`config.mk`:
```
export PLATFORM = ihp-sg13g2
export DESIGN_NAME = mul_div_unit_flat
export DESIGN_NICKNAME = d
export VERILOG_FILES = /design/src/rtl/mul_div_unit_if.sv /design/src/rtl/mul_div_unit.sv /design/src/flat_wrapper.sv
export SDC_FILE = /design/constraint.sdc
export NUM_CORES = 1
export LEC_CHECK = 0
export BUFFER_PORTS_ARGS = -buffer_cell sg13g2_buf_2
export CAP_MARGIN = 15
export CORE_MARGIN = 20
export CORE_UTILIZATION = 45
export CTS_CLUSTER_DIAMETER = 60
export DETAILED_ROUTE_END_ITERATION = 10
export GPL_TIMING_DRIVEN = 0
export HOLD_SLACK_MARGIN = 0.05
export PLACE_DENSITY_LB_ADDON = 0.15
export SYNTH_ARGS = -nofsm -noshare
export SYNTH_HDL_FRONTEND = slang
export SYNTH_SLANG_ARGS = --single-unit
```
`constraint.sdc`:
```
create_clock -name clk -period 7.4 [get_ports clk]
set_clock_uncertainty 0.2 [all_clocks]
set_input_delay 0.74 -clock clk [delete_from_list [all_inputs] [get_ports clk]]
set_output_delay 0.74 -clock clk [all_outputs]
set_load 0.005 [all_outputs]
```
`src/rtl/mul_div_unit_if.sv`:
```
// Request/response bus of mul_div_unit: one request channel (op, a, b)
// and one result channel, each with a valid/ready handshake.
interface mul_div_unit_if #(
  parameter int unsigned N = 32
);
  logic         in_valid;
  logic         in_ready;
  logic [2:0]   op;
  logic [N-1:0] a;
  logic [N-1:0] b;
  logic         out_valid;
  logic         out_ready;
  logic [N-1:0] result;

  // Requester side: issues operations and consumes results
  modport master (
    output in_valid, op, a, b, out_ready,
    input  in_ready, out_valid, result
  );

  // Unit side
  modport slave (
    input  in_valid, op, a, b, out_ready,
    output in_ready, out_valid, result
  );
endinterface

```
`src/rtl/mul_div_unit.sv`:
```
// Iterative RISC-V style multiply/divide unit (MUL, MULH, MULHSU, MULHU,
// DIV, DIVU, REM, REMU). One shift-add or restoring-subtract step per cycle.
// Optional feature macro MULDIV_FAST_MUL_EN: multiplies use a single-cycle
// combinational multiplier instead of the iterative datapath.
module mul_div_unit #(
  parameter int unsigned N = 32
) (
  input logic          clk,
  input logic          rst,
  mul_div_unit_if.slave bus
);

  localparam int unsigned CW = $clog2(N);
  localparam logic [N-1:0] MinNeg = {1'b1, {(N - 1){1'b0}}};

  typedef enum logic [1:0] {StIdle, StCalc, StDone} state_e;

  state_e         state_q;
  logic [CW-1:0]  cnt_q;
  logic [2:0]     op_q;
  logic [N-1:0]   hi_q;      // product high half / partial remainder
  logic [N-1:0]   lo_q;      // multiplier bits / quotient bits / early result
  logic [N-1:0]   opnd_q;    // multiplicand / divisor magnitude
  logic           neg_q;     // negate product or quotient at the end
  logic           neg_rem_q; // negate remainder at the end
  logic           short_q;   // result already in lo_q, finish next cycle
  logic           in_ready_q;
  logic           out_valid_q;
  logic [N-1:0]   result_q;

  // Request decode: signedness, magnitudes and early-out cases
  logic         a_sgn, b_sgn, a_neg, b_neg, is_div;
  logic [N-1:0] a_mag, b_mag;
  logic         div_zero, div_ovf;
  logic [N-1:0] special_res;

  assign is_div   = bus.op[2];
  assign a_sgn    = (bus.op == 3'd1) || (bus.op == 3'd2) || (bus.op == 3'd4) || (bus.op == 3'd6);
  assign b_sgn    = (bus.op == 3'd1) || (bus.op == 3'd4) || (bus.op == 3'd6);
  assign a_neg    = a_sgn & bus.a[N-1];
  assign b_neg    = b_sgn & bus.b[N-1];
  assign a_mag    = a_neg ? -bus.a : bus.a;
  assign b_mag    = b_neg ? -bus.b : bus.b;
  assign div_zero = (bus.b == '0);
  assign div_ovf  = ((bus.op == 3'd4) || (bus.op == 3'd6)) && (bus.a == MinNeg) &&
                    (bus.b == '1);
  // op[1] separates REM/REMU from DIV/DIVU
  assign special_res = div_zero ? (bus.op[1] ? bus.a : '1)
                                : (bus.op[1] ? '0 : bus.a);

`ifdef MULDIV_FAST_MUL_EN
  logic [2*N-1:0] fast_mag, fast_s;
  logic [N-1:0]   fast_res;

  assign fast_mag = {{N{1'b0}}, a_mag} * {{N{1'b0}}, b_mag};
  assign fast_s   = (a_neg ^ b_neg) ? -fast_mag : fast_mag;
  assign fast_res = (bus.op[1:0] == 2'd0) ? fast_s[N-1:0] : fast_s[2*N-1:N];
`endif

  // One iteration step of each datapath
  logic [N:0]     mul_sum;
  logic [N:0]     div_sh, div_diff;
  logic           div_ge;
  logic [N-1:0]   it_hi, it_lo;

  assign mul_sum  = {1'b0, hi_q} + (lo_q[0] ? {1'b0, opnd_q} : {(N + 1){1'b0}});
  assign div_sh   = {hi_q, lo_q[N-1]};
  assign div_diff = div_sh - {1'b0, opnd_q};
  assign div_ge   = ~div_diff[N];
  assign it_hi    = op_q[2] ? (div_ge ? div_diff[N-1:0] : div_sh[N-1:0]) : mul_sum[N:1];
  assign it_lo    = op_q[2] ? {lo_q[N-2:0], div_ge} : {mul_sum[0], lo_q[N-1:1]};

  // Sign fix-up and result selection after the last step
  logic [2*N-1:0] prod, prod_s;
  logic [N-1:0]   quot, rem, fin;

  assign prod   = {it_hi, it_lo};
  assign prod_s = neg_q ? -prod : prod;
  assign quot   = neg_q ? -it_lo : it_lo;
  assign rem    = neg_rem_q ? -it_hi : it_hi;
  assign fin    = op_q[2] ? (op_q[1] ? rem : quot)
                          : ((op_q[1:0] == 2'd0) ? prod_s[N-1:0] : prod_s[2*N-1:N]);

  // Control FSM with registered handshake outputs and result
  always_ff @(posedge clk) begin
    if (rst) begin
      state_q     <= StIdle;
      cnt_q       <= '0;
      op_q        <= '0;
      hi_q        <= '0;
      lo_q        <= '0;
      opnd_q      <= '0;
      neg_q       <= 1'b0;
      neg_rem_q   <= 1'b0;
      short_q     <= 1'b0;
      in_ready_q  <= 1'b1;
      out_valid_q <= 1'b0;
      result_q    <= '0;
    end else begin
      unique case (state_q)
        StIdle: begin
          if (bus.in_valid) begin
            state_q    <= StCalc;
            in_ready_q <= 1'b0;
            op_q       <= bus.op;
            cnt_q      <= '0;
            neg_q      <= a_neg ^ b_neg;
            neg_rem_q  <= a_neg;
            hi_q       <= '0;
            if (is_div && (div_zero || div_ovf)) begin
              lo_q    <= special_res;
              short_q <= 1'b1;
`ifdef MULDIV_FAST_MUL_EN
            end else if (!is_div) begin
              lo_q    <= fast_res;
              short_q <= 1'b1;
`endif
            end else begin
              // Divide: lo holds dividend; multiply: lo holds multiplier
              lo_q    <= is_div ? a_mag : b_mag;
              opnd_q  <= is_div ? b_mag : a_mag;
              short_q <= 1'b0;
            end
          end
        end
        StCalc: begin
          if (short_q) begin
            result_q    <= lo_q;
            state_q     <= StDone;
            out_valid_q <= 1'b1;
          end else begin
            hi_q  <= it_hi;
            lo_q  <= it_lo;
            cnt_q <= cnt_q + 1'b1;
            if (cnt_q == CW'(N - 1)) begin
              result_q    <= fin;
              state_q     <= StDone;
              out_valid_q <= 1'b1;
            end
          end
        end
        StDone: begin
          if (bus.out_ready) begin
            state_q     <= StIdle;
            out_valid_q <= 1'b0;
            in_ready_q  <= 1'b1;
          end
        end
        default: state_q <= StIdle;
      endcase
    end
  end

  assign bus.in_ready  = in_ready_q;
  assign bus.out_valid = out_valid_q;
  assign bus.result    = result_q;

endmodule
```
`src/flat_wrapper.sv`:
```
// flat-port wrapper written by rule: the top's interface ports become plain ports
module mul_div_unit_flat 
#(
  parameter int unsigned N = 32
)
  (clk, rst, bus_in_valid, bus_op, bus_a, bus_b, bus_out_ready, bus_in_ready, bus_out_valid, bus_result);
  mul_div_unit_if #(.N(N)) bus_i ();
  input logic clk;
  input logic rst;
  input wire logic [$bits(bus_i.in_valid)-1:0] bus_in_valid;
  input wire logic [$bits(bus_i.op)-1:0] bus_op;
  input wire logic [$bits(bus_i.a)-1:0] bus_a;
  input wire logic [$bits(bus_i.b)-1:0] bus_b;
  input wire logic [$bits(bus_i.out_ready)-1:0] bus_out_ready;
  output wire logic [$bits(bus_i.in_ready)-1:0] bus_in_ready;
  output wire logic [$bits(bus_i.out_valid)-1:0] bus_out_valid;
  output wire logic [$bits(bus_i.result)-1:0] bus_result;
  assign bus_i.in_valid = bus_in_valid;
  assign bus_i.op = bus_op;
  assign bus_i.a = bus_a;
  assign bus_i.b = bus_b;
  assign bus_i.out_ready = bus_out_ready;
  assign bus_in_ready = bus_i.in_ready;
  assign bus_out_valid = bus_i.out_valid;
  assign bus_result = bus_i.result;
  mul_div_unit #(.N(N)) u_core (.clk(clk), .rst(rst), .bus(bus_i));
endmodule
```
==> flow_summary.yaml, run 1 <==
grt:
  track_usage: 0.163
  antenna_found_initial: 0
  grt_max_degree: 17
  overflow: 0
  grt_pass1_wl_mm: 188
  grt_pass1_vias: 24100
placement:
  dpl.hpwl_mm: 109
  io_buffer_count: 75
  gp_congestion: 0.588
  pre_cts_ws_ns: 1.35
power:
  p_leak_nw: 2410
  ir_drop_uv: 2530
  cellPowerDensity_nw_per_um2: 86.0
critical_path:
  crit_slowest_cell: "buf_1"
  critPathKind: "reg -> reg"
  path_max_fanout: 8
  critical_path_required_ns: 7.39
  worst_r2r_path_depth: 29
  r2r_slack_ns: 1.05
  crit_arrival_ns: 6.34
  start_kind: "flop"
  cp_slowest_stage_delay_ns: 0.34
  r2r-end: "u_core.bus.result[11]$_SDFFE_PP0P_"
  cp-end-kind: "flop"
  timing.rr.start: "u_core.op_q[2]$_SDFFE_PP0P_"
  cp_common_cell: "buf_1"
floorplanning:
  nWellTaps: 0
  initial_utilization: 0.460
  design.core.area_um2: 77600
  dieArea_um2: 103000
  rows: 73
  die_w_um: 322
  dieHeight_um: 322
  num_io_pins: 105
synth:
  yosysMostFrequentCell: "buf_1"
  synth_ff_type: "dfrbpq_1"
  syn_area_um2: 35700
  yosys.area.top_type: "dfrbpq_1"
  netlist_instances: 3155
  synth_area_leaders: "dfrbpq_1 20%, o21ai_1 7.9%, buf_1 7.5%, nor2_1 7.2%, a21oi_1 6.2%"
  ys_ff_latch: 143
  synth.distinct_cells: 35
  synth_common_cells: "369 x buf_1, 356 x nor2_1, 310 x o21ai_1"
  synth_top_area_share: 0.196
  ys.warnings.count: 1
  ys_seq_area_frac: 0.196
  syn_avg_cell_area_um2: 11.3
drt:
  wl_metal3_mm: 56.7
  drc: 0
  avgRoutedWirePerCell_um: 35.7
  drtAntennaViolNets: 0
  drt_iter0_markers: 2704
  viasPerCell: 7.06
  via_count: 25900
  wl_metal4_mm: 18.4
  dr.pass1.iters: 5
  routedLengthmetal2_mm: 54.0
  route.final.wire_length_mm: 131
timing:
  setup_ws_ns: 1.05
  max_freq_ghz: 0.158
  tightest_slew_ns: 0.587
  finalCritPeriodShare: 0.858
  drv_fanout: 1
  post-route-min-period_ns: 6.35
  finalHoldViolations: 0
  rsz0062_at_grt: "no"
  setup_tns_ns: 0
  setup_viol: 0
  max_slew_margin: 0.766
  slew_violations: 0
cts:
  cts-root-buf: "buf_16"
  clk_pin_slew_worst_paths_ns: 0.02
  postCtsSetupRepairBufs: 0
  clk_path_buf_depth: 3
  cts_buffers: 49
  clk_latency_ns: 0.33
  cts.sinks: 143
  cts_tree: "done"
  cts_max_level: 5
  cts-resized-gates: 0
  ctsHoldBuffers: 0
final_layout:
  num_antenna_cells: 0
  drive_gt1_frac: 0.0562
  area_growth_pct: 15.9
  layout.nets: 3721
  final_util: 0.532
  fill_cells: 4858
job:
  cap_violations: 0
status:
  status: "complete, but fails checks"
  violations: "max-fanout violations"
worst_hold_path:
  whs_endpoint: "u_core.bus.result[28]$_SDFFE_PP0P_"
  min-delay-start: "u_core.bus.result[28]$_SDFFE_PP0P_"
  hold_depth: 2
  holdCritPathClass: "reg -> reg"
## cell usage in the layout, fill, tap and decap left out, types with 9 or more instances in the layout
master and n:
nand3_1 116, nor2b_1 57, a21o_1 49, and2_1 71, nand4_1 64, buf_4 9
buf_2 130, nand2b_1 95, nor2_1 356, and4_1 30, a221oi_1 101, or4_1 10
buf_1 596, inv_1 117, and3_1 32, nor3_1 139, or3_1 24, buf_16 49
tiehi 143, nand2_1 277, or2_1 53, nor4_1 60, xor2_1 71, mux2_1 56
o21ai_1 310, a22oi_1 68, a21oi_1 245, xnor2_1 144, nand3b_1 30, dfrbpq_1 143
## sequential cells by signal (all words and copies together) (netlist names)
register	cells
u_core.bus.result	32
u_core.hi_q	32
u_core.lo_q	32
u_core.opnd_q	32
u_core.cnt_q	5
u_core.op_q	3
u_core.state_q	2
u_core.bus.in_ready	1
u_core.bus.out_valid	1
u_core.neg_q	1
u_core.neg_rem_q	1
u_core.short_q	1
## worst max-delay path, delay by kind of cell, from the launching register on
kind | cells | cell delay, ns
flip-flops | 1 | 0.16
XOR/XNOR | 1 | 0.12
AO/OA/AOI/OAI | 2 | 0.23
AND/OR/NAND/NOR | 1 | 0.10
buffers and inverters | 24 | 5.13
multiplexers | 1 | 0.25
## layout make-up
type                    count  area (µm²)  area share
multi-input cells        2466       24600       0.595
plain buffers             441        3500      0.0846
tie cells                 143        1040      0.0251
clock inverters            15        81.6     0.00198
inverters                 104         573      0.0139
flip-flops and latches    143        7010       0.169
repair buffers            302        2330      0.0563
clock buffers              49        2220      0.0538
## power by group
part | total (W) | internal, W | switching [W]
combinational | 0.00109 | 0.000368 | 0.000726
clock | 0.00135 | 0.000965 | 0.000381
sequential | 0.00111 | 0.00110 | 0.0000123
## how the worst max path moves through the flow
stage	end	slack, ns	cells after the start	from
after global routing	u_core.bus.result[11]$_SDFFE_PP0P_	0.94	29	u_core.op_q[2]$_SDFFE_PP0P_
after global placement	u_core.bus.result[31]$_SDFFE_PP0P_	2.63	21	u_core.lo_q[0]$_SDFFE_PP0P_
after CTS	u_core.bus.result[11]$_SDFFE_PP0P_	1.32	29	u_core.op_q[2]$_SDFFE_PP0P_
final	u_core.bus.result[11]$_SDFFE_PP0P_	1.05	29	u_core.op_q[2]$_SDFFE_PP0P_
after floorplan	u_core.opnd_q[10]$_SDFFE_PP0P_	3.67	25	bus_b[0]
after detailed placement	u_core.bus.result[11]$_SDFFE_PP0P_	1.35	29	u_core.op_q[2]$_SDFFE_PP0P_
## kinds of logic after synthesis
family                    count (synthesis)  share of synthesized area
xor gates and xnor gates                215                     0.0875
DFF                                     143                      0.196
buffers and inverters                   545                      0.114
other                                     1                   0.000203
muxes                                    56                     0.0285
AOI/OAI and AO/OA                       773                      0.220
and+or+nand+nor                        1422                      0.353
## per-stage QoR
step | std cells | cell area [µm²] | hold slack, ns | total power, W
after detailed placement | 3599 | 39000 | 0.0868 | 0.00217
final | 3663 | 41300 | 0.0888 | 0.00355
after global routing | 3663 | 41300 | 0.113 | 0.00368
after CTS | 3663 | 41300 | 0.0927 | 0.00352
after floorplan | 3297 | 36700 | 0.0725 | 0.00180
after global placement | 3372 | 37400 | 0.0833 | 0.00210
## routing by layer
metal / global-route usage / part of all wire
Metal4: 0.0410 / 0.14
Metal5: 0.00481 / 0.014
Metal2: 0.367 / 0.41
Metal3: 0.255 / 0.43
(Power assumes the default switching activity.)
==> run 2, diff against run 1 <==
--- a/config.mk
+++ b/config.mk
@@ -7,8 +7,10 @@
 export LEC_CHECK = 0
 export BUFFER_PORTS_ARGS = -buffer_cell sg13g2_buf_2
 export CAP_MARGIN = 15
+export CELL_PAD_IN_SITES_DETAIL_PLACEMENT = 0
+export CELL_PAD_IN_SITES_GLOBAL_PLACEMENT = 2
 export CORE_MARGIN = 20
-export CORE_UTILIZATION = 45
+export CORE_UTILIZATION = 42
 export CTS_CLUSTER_DIAMETER = 60
 export DETAILED_ROUTE_END_ITERATION = 10
 export GPL_TIMING_DRIVEN = 0
==> flow_summary.yaml, run 2 (synthesis gave the netlist of run 1 again) <==
drt:
  drtAntennaViolNets: 0
  via_count: 25500
  drc: 0
  drt_iter0_markers: 2312
  viasPerCell: 6.97
  avgRoutedWirePerCell_um: 37.3
  route.final.wire_length_mm: 137
  dr.pass1.iters: 5
worst_hold_path:
  holdCritPathClass: "reg -> reg"
placement:
  dpl.hpwl_mm: 116
  io_buffer_count: 75
  gp_congestion: 0.575
  pre_cts_ws_ns: 1.02
  dp.cells: 3599
power:
  ir_drop_uv: 2730
  clockPowerShare: 0.377
  cellPowerDensity_nw_per_um2: 86.1
  comb_power_share: 0.311
  switching_share: 0.316
  power_switching_w: 0.00112
  finalPower_w: 0.00356
  p_leak_nw: 2770
  p_int_w: 0.00243
  power_frac_seq: 0.312
cts:
  clk_latency_ns: 0.31
  cts-root-buf: "buf_16"
  ctsHoldBuffers: 0
  clk_path_buf_depth: 3
  cts-resized-gates: 0
  clk_pin_slew_worst_paths_ns: 0.02
  cts.sinks: 143
  postCtsSetupRepairBufs: 0
  cts_max_level: 5
  cts_tree: "done"
  cts_buffers: 49
critical_path:
  start_kind: "flop"
  cp_common_cell: "buf_1"
  critical_path_required_ns: 7.38
  path_max_fanout: 8
  cp.buffers_inverters: 24
  critPathKind: "reg -> reg"
  crit_slowest_cell: "buf_1"
  crit_arrival_ns: 6.57
  cp_slowest_stage_delay_ns: 0.34
  path_delay_family: "buffers and inverters"
  cp-end-kind: "flop"
  r2r_slack_ns: 0.81
final_layout:
  mostFrequentLayoutCell: "buf_1"
  area_growth_pct: 15.9
  final_cell_mix: "596 x buf_1, 356 x nor2_1, 310 x o21ai_1"
  num_antenna_cells: 0
  layout.nets: 3721
  final_cells: 3663
  drive_gt1_frac: 0.0562
timing:
  finalHoldViolations: 0
  setup_ws_ns: 0.813
  finalCritPeriodShare: 0.890
  max_freq_ghz: 0.152
  rsz0062_at_grt: "no"
  drv_fanout: 1
  setup_viol: 0
  tightest_slew_ns: 0.614
  setup_tns_ns: 0
  slew_violations: 0
  hold_slack_ns: 0.0901
  post-route-min-period_ns: 6.59
  max_slew_margin: 0.755
grt:
  track_usage: 0.159
  grt_pass1_vias: 24000
  overflow: 0
  grt_pass1_wl_mm: 193
  grt_max_degree: 17
  antenna_found_initial: 0
job:
  cap_violations: 0
status:
  status: "complete, but fails checks"
  violations: "max-fanout violations"
floorplanning:
  num_io_pins: 105
  initial_utilization: 0.427
  die_w_um: 331
  nWellTaps: 0
  rows: 76
  dieHeight_um: 331
  design.core.area_um2: 83600
  dieArea_um2: 110000
==> run 2: cell counts in the layout (fill, tap and decap cells not counted) <==
No cell type changed its count.
==> run 2: tightest hold or removal path, stage by stage (launching register included) <==
cell and delay, ns:
dfrbpq_1 0.17, nand2_1 0.03, a21oi_1 0.05
==> run 2: cell type report <==
class                   instances  area [µm²]
plain buffers                 441        3500
clock buffers                  49        2220
clock inverters                15        81.6
fillers                      5372       42200
inverters                     104         573
multi-input cells            2466       24600
flip-flops and latches        143        7010
tie cells                     143        1040
repair buffers                302        2330
==> run 2: power by group through the flow <==
| stage | combinational [W] | clock [W] | sequential [W] |
|---|---|---|---|
| after floorplan | 0.000685 | 0 | 0.00111 |
| after global routing | 0.00119 | 0.00139 | 0.00111 |
| final | 0.00111 | 0.00134 | 0.00111 |
| after global placement | 0.00101 | 0 | 0.00112 |
| after CTS | 0.00108 | 0.00135 | 0.00111 |
| after detailed placement | 0.00107 | 0 | 0.00112 |
==> run 2: final timing paths <==
kind	cells after the start	start	endpoint
worst min register to register	2	u_core.bus.result[12]$_SDFFE_PP0P_	u_core.bus.result[12]$_SDFFE_PP0P_
worst max register to register	29	u_core.op_q[2]$_SDFFE_PP0P_	u_core.bus.result[11]$_SDFFE_PP0P_
worst min-delay path	2	u_core.bus.result[12]$_SDFFE_PP0P_	u_core.bus.result[12]$_SDFFE_PP0P_
worst max-delay path	29	u_core.op_q[2]$_SDFFE_PP0P_	u_core.bus.result[11]$_SDFFE_PP0P_
==> run 2: metal layers <==
| layer | part of all wire | wire length, µm | global-route usage |
|---|---|---|---|
| Metal4 | 0.13 | 17700 | 0.0310 |
| Metal2 | 0.43 | 58800 | 0.370 |
| Metal5 | 0.0075 | 1020 | 0.00290 |
| Metal3 | 0.43 | 59300 | 0.246 |
==> run 2: through the flow <==
| stage | utilization | cell area, µm² |
|---|---|---|
| after global routing | 0.495 | 41300 |
| after CTS | 0.495 | 41300 |
| after global placement | 0.447 | 37400 |
| after floorplan | - | 36700 |
| after detailed placement | 0.467 | 39000 |
| final | 0.495 | 41300 |
==> run 3, diff against run 2 <==
--- a/config.mk
+++ b/config.mk
@@ -10,7 +10,7 @@
 export CELL_PAD_IN_SITES_DETAIL_PLACEMENT = 0
 export CELL_PAD_IN_SITES_GLOBAL_PLACEMENT = 2
 export CORE_MARGIN = 20
-export CORE_UTILIZATION = 42
+export CORE_UTILIZATION = 39
 export CTS_CLUSTER_DIAMETER = 60
 export DETAILED_ROUTE_END_ITERATION = 10
 export GPL_TIMING_DRIVEN = 0
==> constraint.sdc (replaced) <==
create_clock -name clk -period 6.88 [get_ports clk]
set_clock_uncertainty 0.2 [all_clocks]
set_input_delay 0.688 -clock clk [delete_from_list [all_inputs] [get_ports clk]]
set_output_delay 0.688 -clock clk [all_outputs]
set_load 0.005 [all_outputs]
==> flow_summary.yaml, run 3 (synthesis gave the netlist of run 1 again) <==
status:
  status: "complete, but fails checks"
  violations: "max-fanout violations"
final_layout:
  num_antenna_cells: 0
  drive_gt1_frac: 0.0568
  area_growth_pct: 15.9
  final_util: 0.458
  mostFrequentLayoutCell: "buf_1"
  final_cell_mix: "594 x buf_1, 356 x nor2_1, 310 x o21ai_1"
  layout.nets: 3721
floorplanning:
  dieHeight_um: 342
  die_w_um: 342
  initial_utilization: 0.396
  design.core.area_um2: 90200
  dieArea_um2: 117000
  rows: 79
  nWellTaps: 0
  num_io_pins: 105
cts:
  clk_pin_slew_worst_paths_ns: 0.02
  cts.sinks: 143
  clk_latency_ns: 0.33
  cts_max_level: 5
  clk_path_buf_depth: 3
  cts-root-buf: "buf_16"
  postCtsSetupRepairBufs: 0
  cts_tree: "done"
  ctsHoldBuffers: 0
  cts-resized-gates: 0
  cts_buffers: 49
timing:
  max_slew_margin: 0.725
  slew_violations: 0
  setup_viol: 0
  finalHoldViolations: 0
  finalCritPeriodShare: 0.958
  rsz0062_at_grt: "no"
  max_freq_ghz: 0.152
  setup_ws_ns: 0.290
  setup_tns_ns: 0
  post-route-min-period_ns: 6.59
  tightest_slew_ns: 0.690
  drv_fanout: 1
power:
  p_int_w: 0.00262
  cellPowerDensity_nw_per_um2: 93.0
  comb_power_share: 0.311
  power_frac_seq: 0.311
  finalPower_w: 0.00384
  clockPowerShare: 0.378
  power_switching_w: 0.00123
  ir_drop_uv: 3140
  p_leak_nw: 3180
  switching_share: 0.319
placement:
  io_buffer_count: 75
  pre_cts_ws_ns: 0.208
  dpl.hpwl_mm: 119
  gp_congestion: 0.570
drt:
  dr.pass1.iters: 5
  routedLengthmetal2_mm: 62.9
  wl_metal3_mm: 61.0
  drt_iter0_markers: 2417
  viasPerCell: 7.00
  via_count: 25700
  drtAntennaViolNets: 0
  drc: 0
  route.final.wire_length_mm: 140
  wl_metal4_mm: 15.2
  avgRoutedWirePerCell_um: 38.2
critical_path:
  cp.buffers_inverters: 24
  critPathKind: "reg -> reg"
  path_delay_family: "buffers and inverters"
  cp_common_cell: "buf_1"
  crit_slowest_cell: "buf_1"
  critical_path_required_ns: 6.86
  crit_arrival_ns: 6.57
  cp_slowest_stage_delay_ns: 0.32
  start_kind: "flop"
  path_max_fanout: 8
  cp-end-kind: "flop"
grt:
  grt_max_degree: 17
  track_usage: 0.154
  antenna_found_initial: 0
  overflow: 0
  grt_pass1_wl_mm: 198
  grt_pass1_vias: 24200
worst_hold_path:
  holdCritPathClass: "reg -> reg"
job:
  cap_violations: 0
## run 3: worst min-delay path: stages (launching register included)
cell and delay, ns:
dfrbpq_1 0.18, nand3_1 0.04, o21ai_1 0.04
## run 3: metal layers
layer | vias to the layer above | global-route usage | share of wire
Metal5 | - | 0.00122 | 0.0061
Metal4 | 63 | 0.0216 | 0.11
Metal3 | 1561 | 0.241 | 0.44
Metal2 | 12200 | 0.365 | 0.45
Metal1 | 11800 | - | -
## run 3: worst paths after layout
path	start	end	slack, ns	cells after the start
max	u_core.op_q[2]$_SDFFE_PP0P_	u_core.bus.result[11]$_SDFFE_PP0P_	0.29	29
min	u_core.bus.result[18]$_SDFFE_PP0P_	u_core.bus.result[18]$_SDFFE_PP0P_	0.09	2
max reg2reg	u_core.op_q[2]$_SDFFE_PP0P_	u_core.bus.result[11]$_SDFFE_PP0P_	0.29	29
min reg2reg	u_core.bus.result[18]$_SDFFE_PP0P_	u_core.bus.result[18]$_SDFFE_PP0P_	0.09	2
## run 3: metrics by stage
stage | cell area (µm²) | instances | hold slack [ns]
CTS | 41300 | 3663 | 0.0936
finish | 41300 | 3663 | 0.0908
global route | 41300 | 3663 | 0.106
floorplan | 36700 | 3297 | 0.0725
detailed placement | 39000 | 3599 | 0.0879
global placement | 37400 | 3372 | 0.0843
## run 3: cell type report
type | instances | area (µm²)
tie | 143 | 1040
clock inverter | 15 | 81.6
timing repair buffer | 302 | 2330
clock buffer | 49 | 2220
sequential | 143 | 7010
inverter | 104 | 573
fill | 5920 | 48800
multi-input combinational | 2466 | 24600
buffer | 441 | 3500
## run 3: power by group through the flow
stage          logic [W]  clock network, W  registers, W
6_report         0.00120           0.00145       0.00120
5_1_grt          0.00129           0.00151       0.00120
4_1_cts          0.00116           0.00146       0.00119
3_5_place_dp     0.00116                 0       0.00120
3_3_place_gp     0.00109                 0       0.00120
2_1_floorplan   0.000737                 0       0.00120
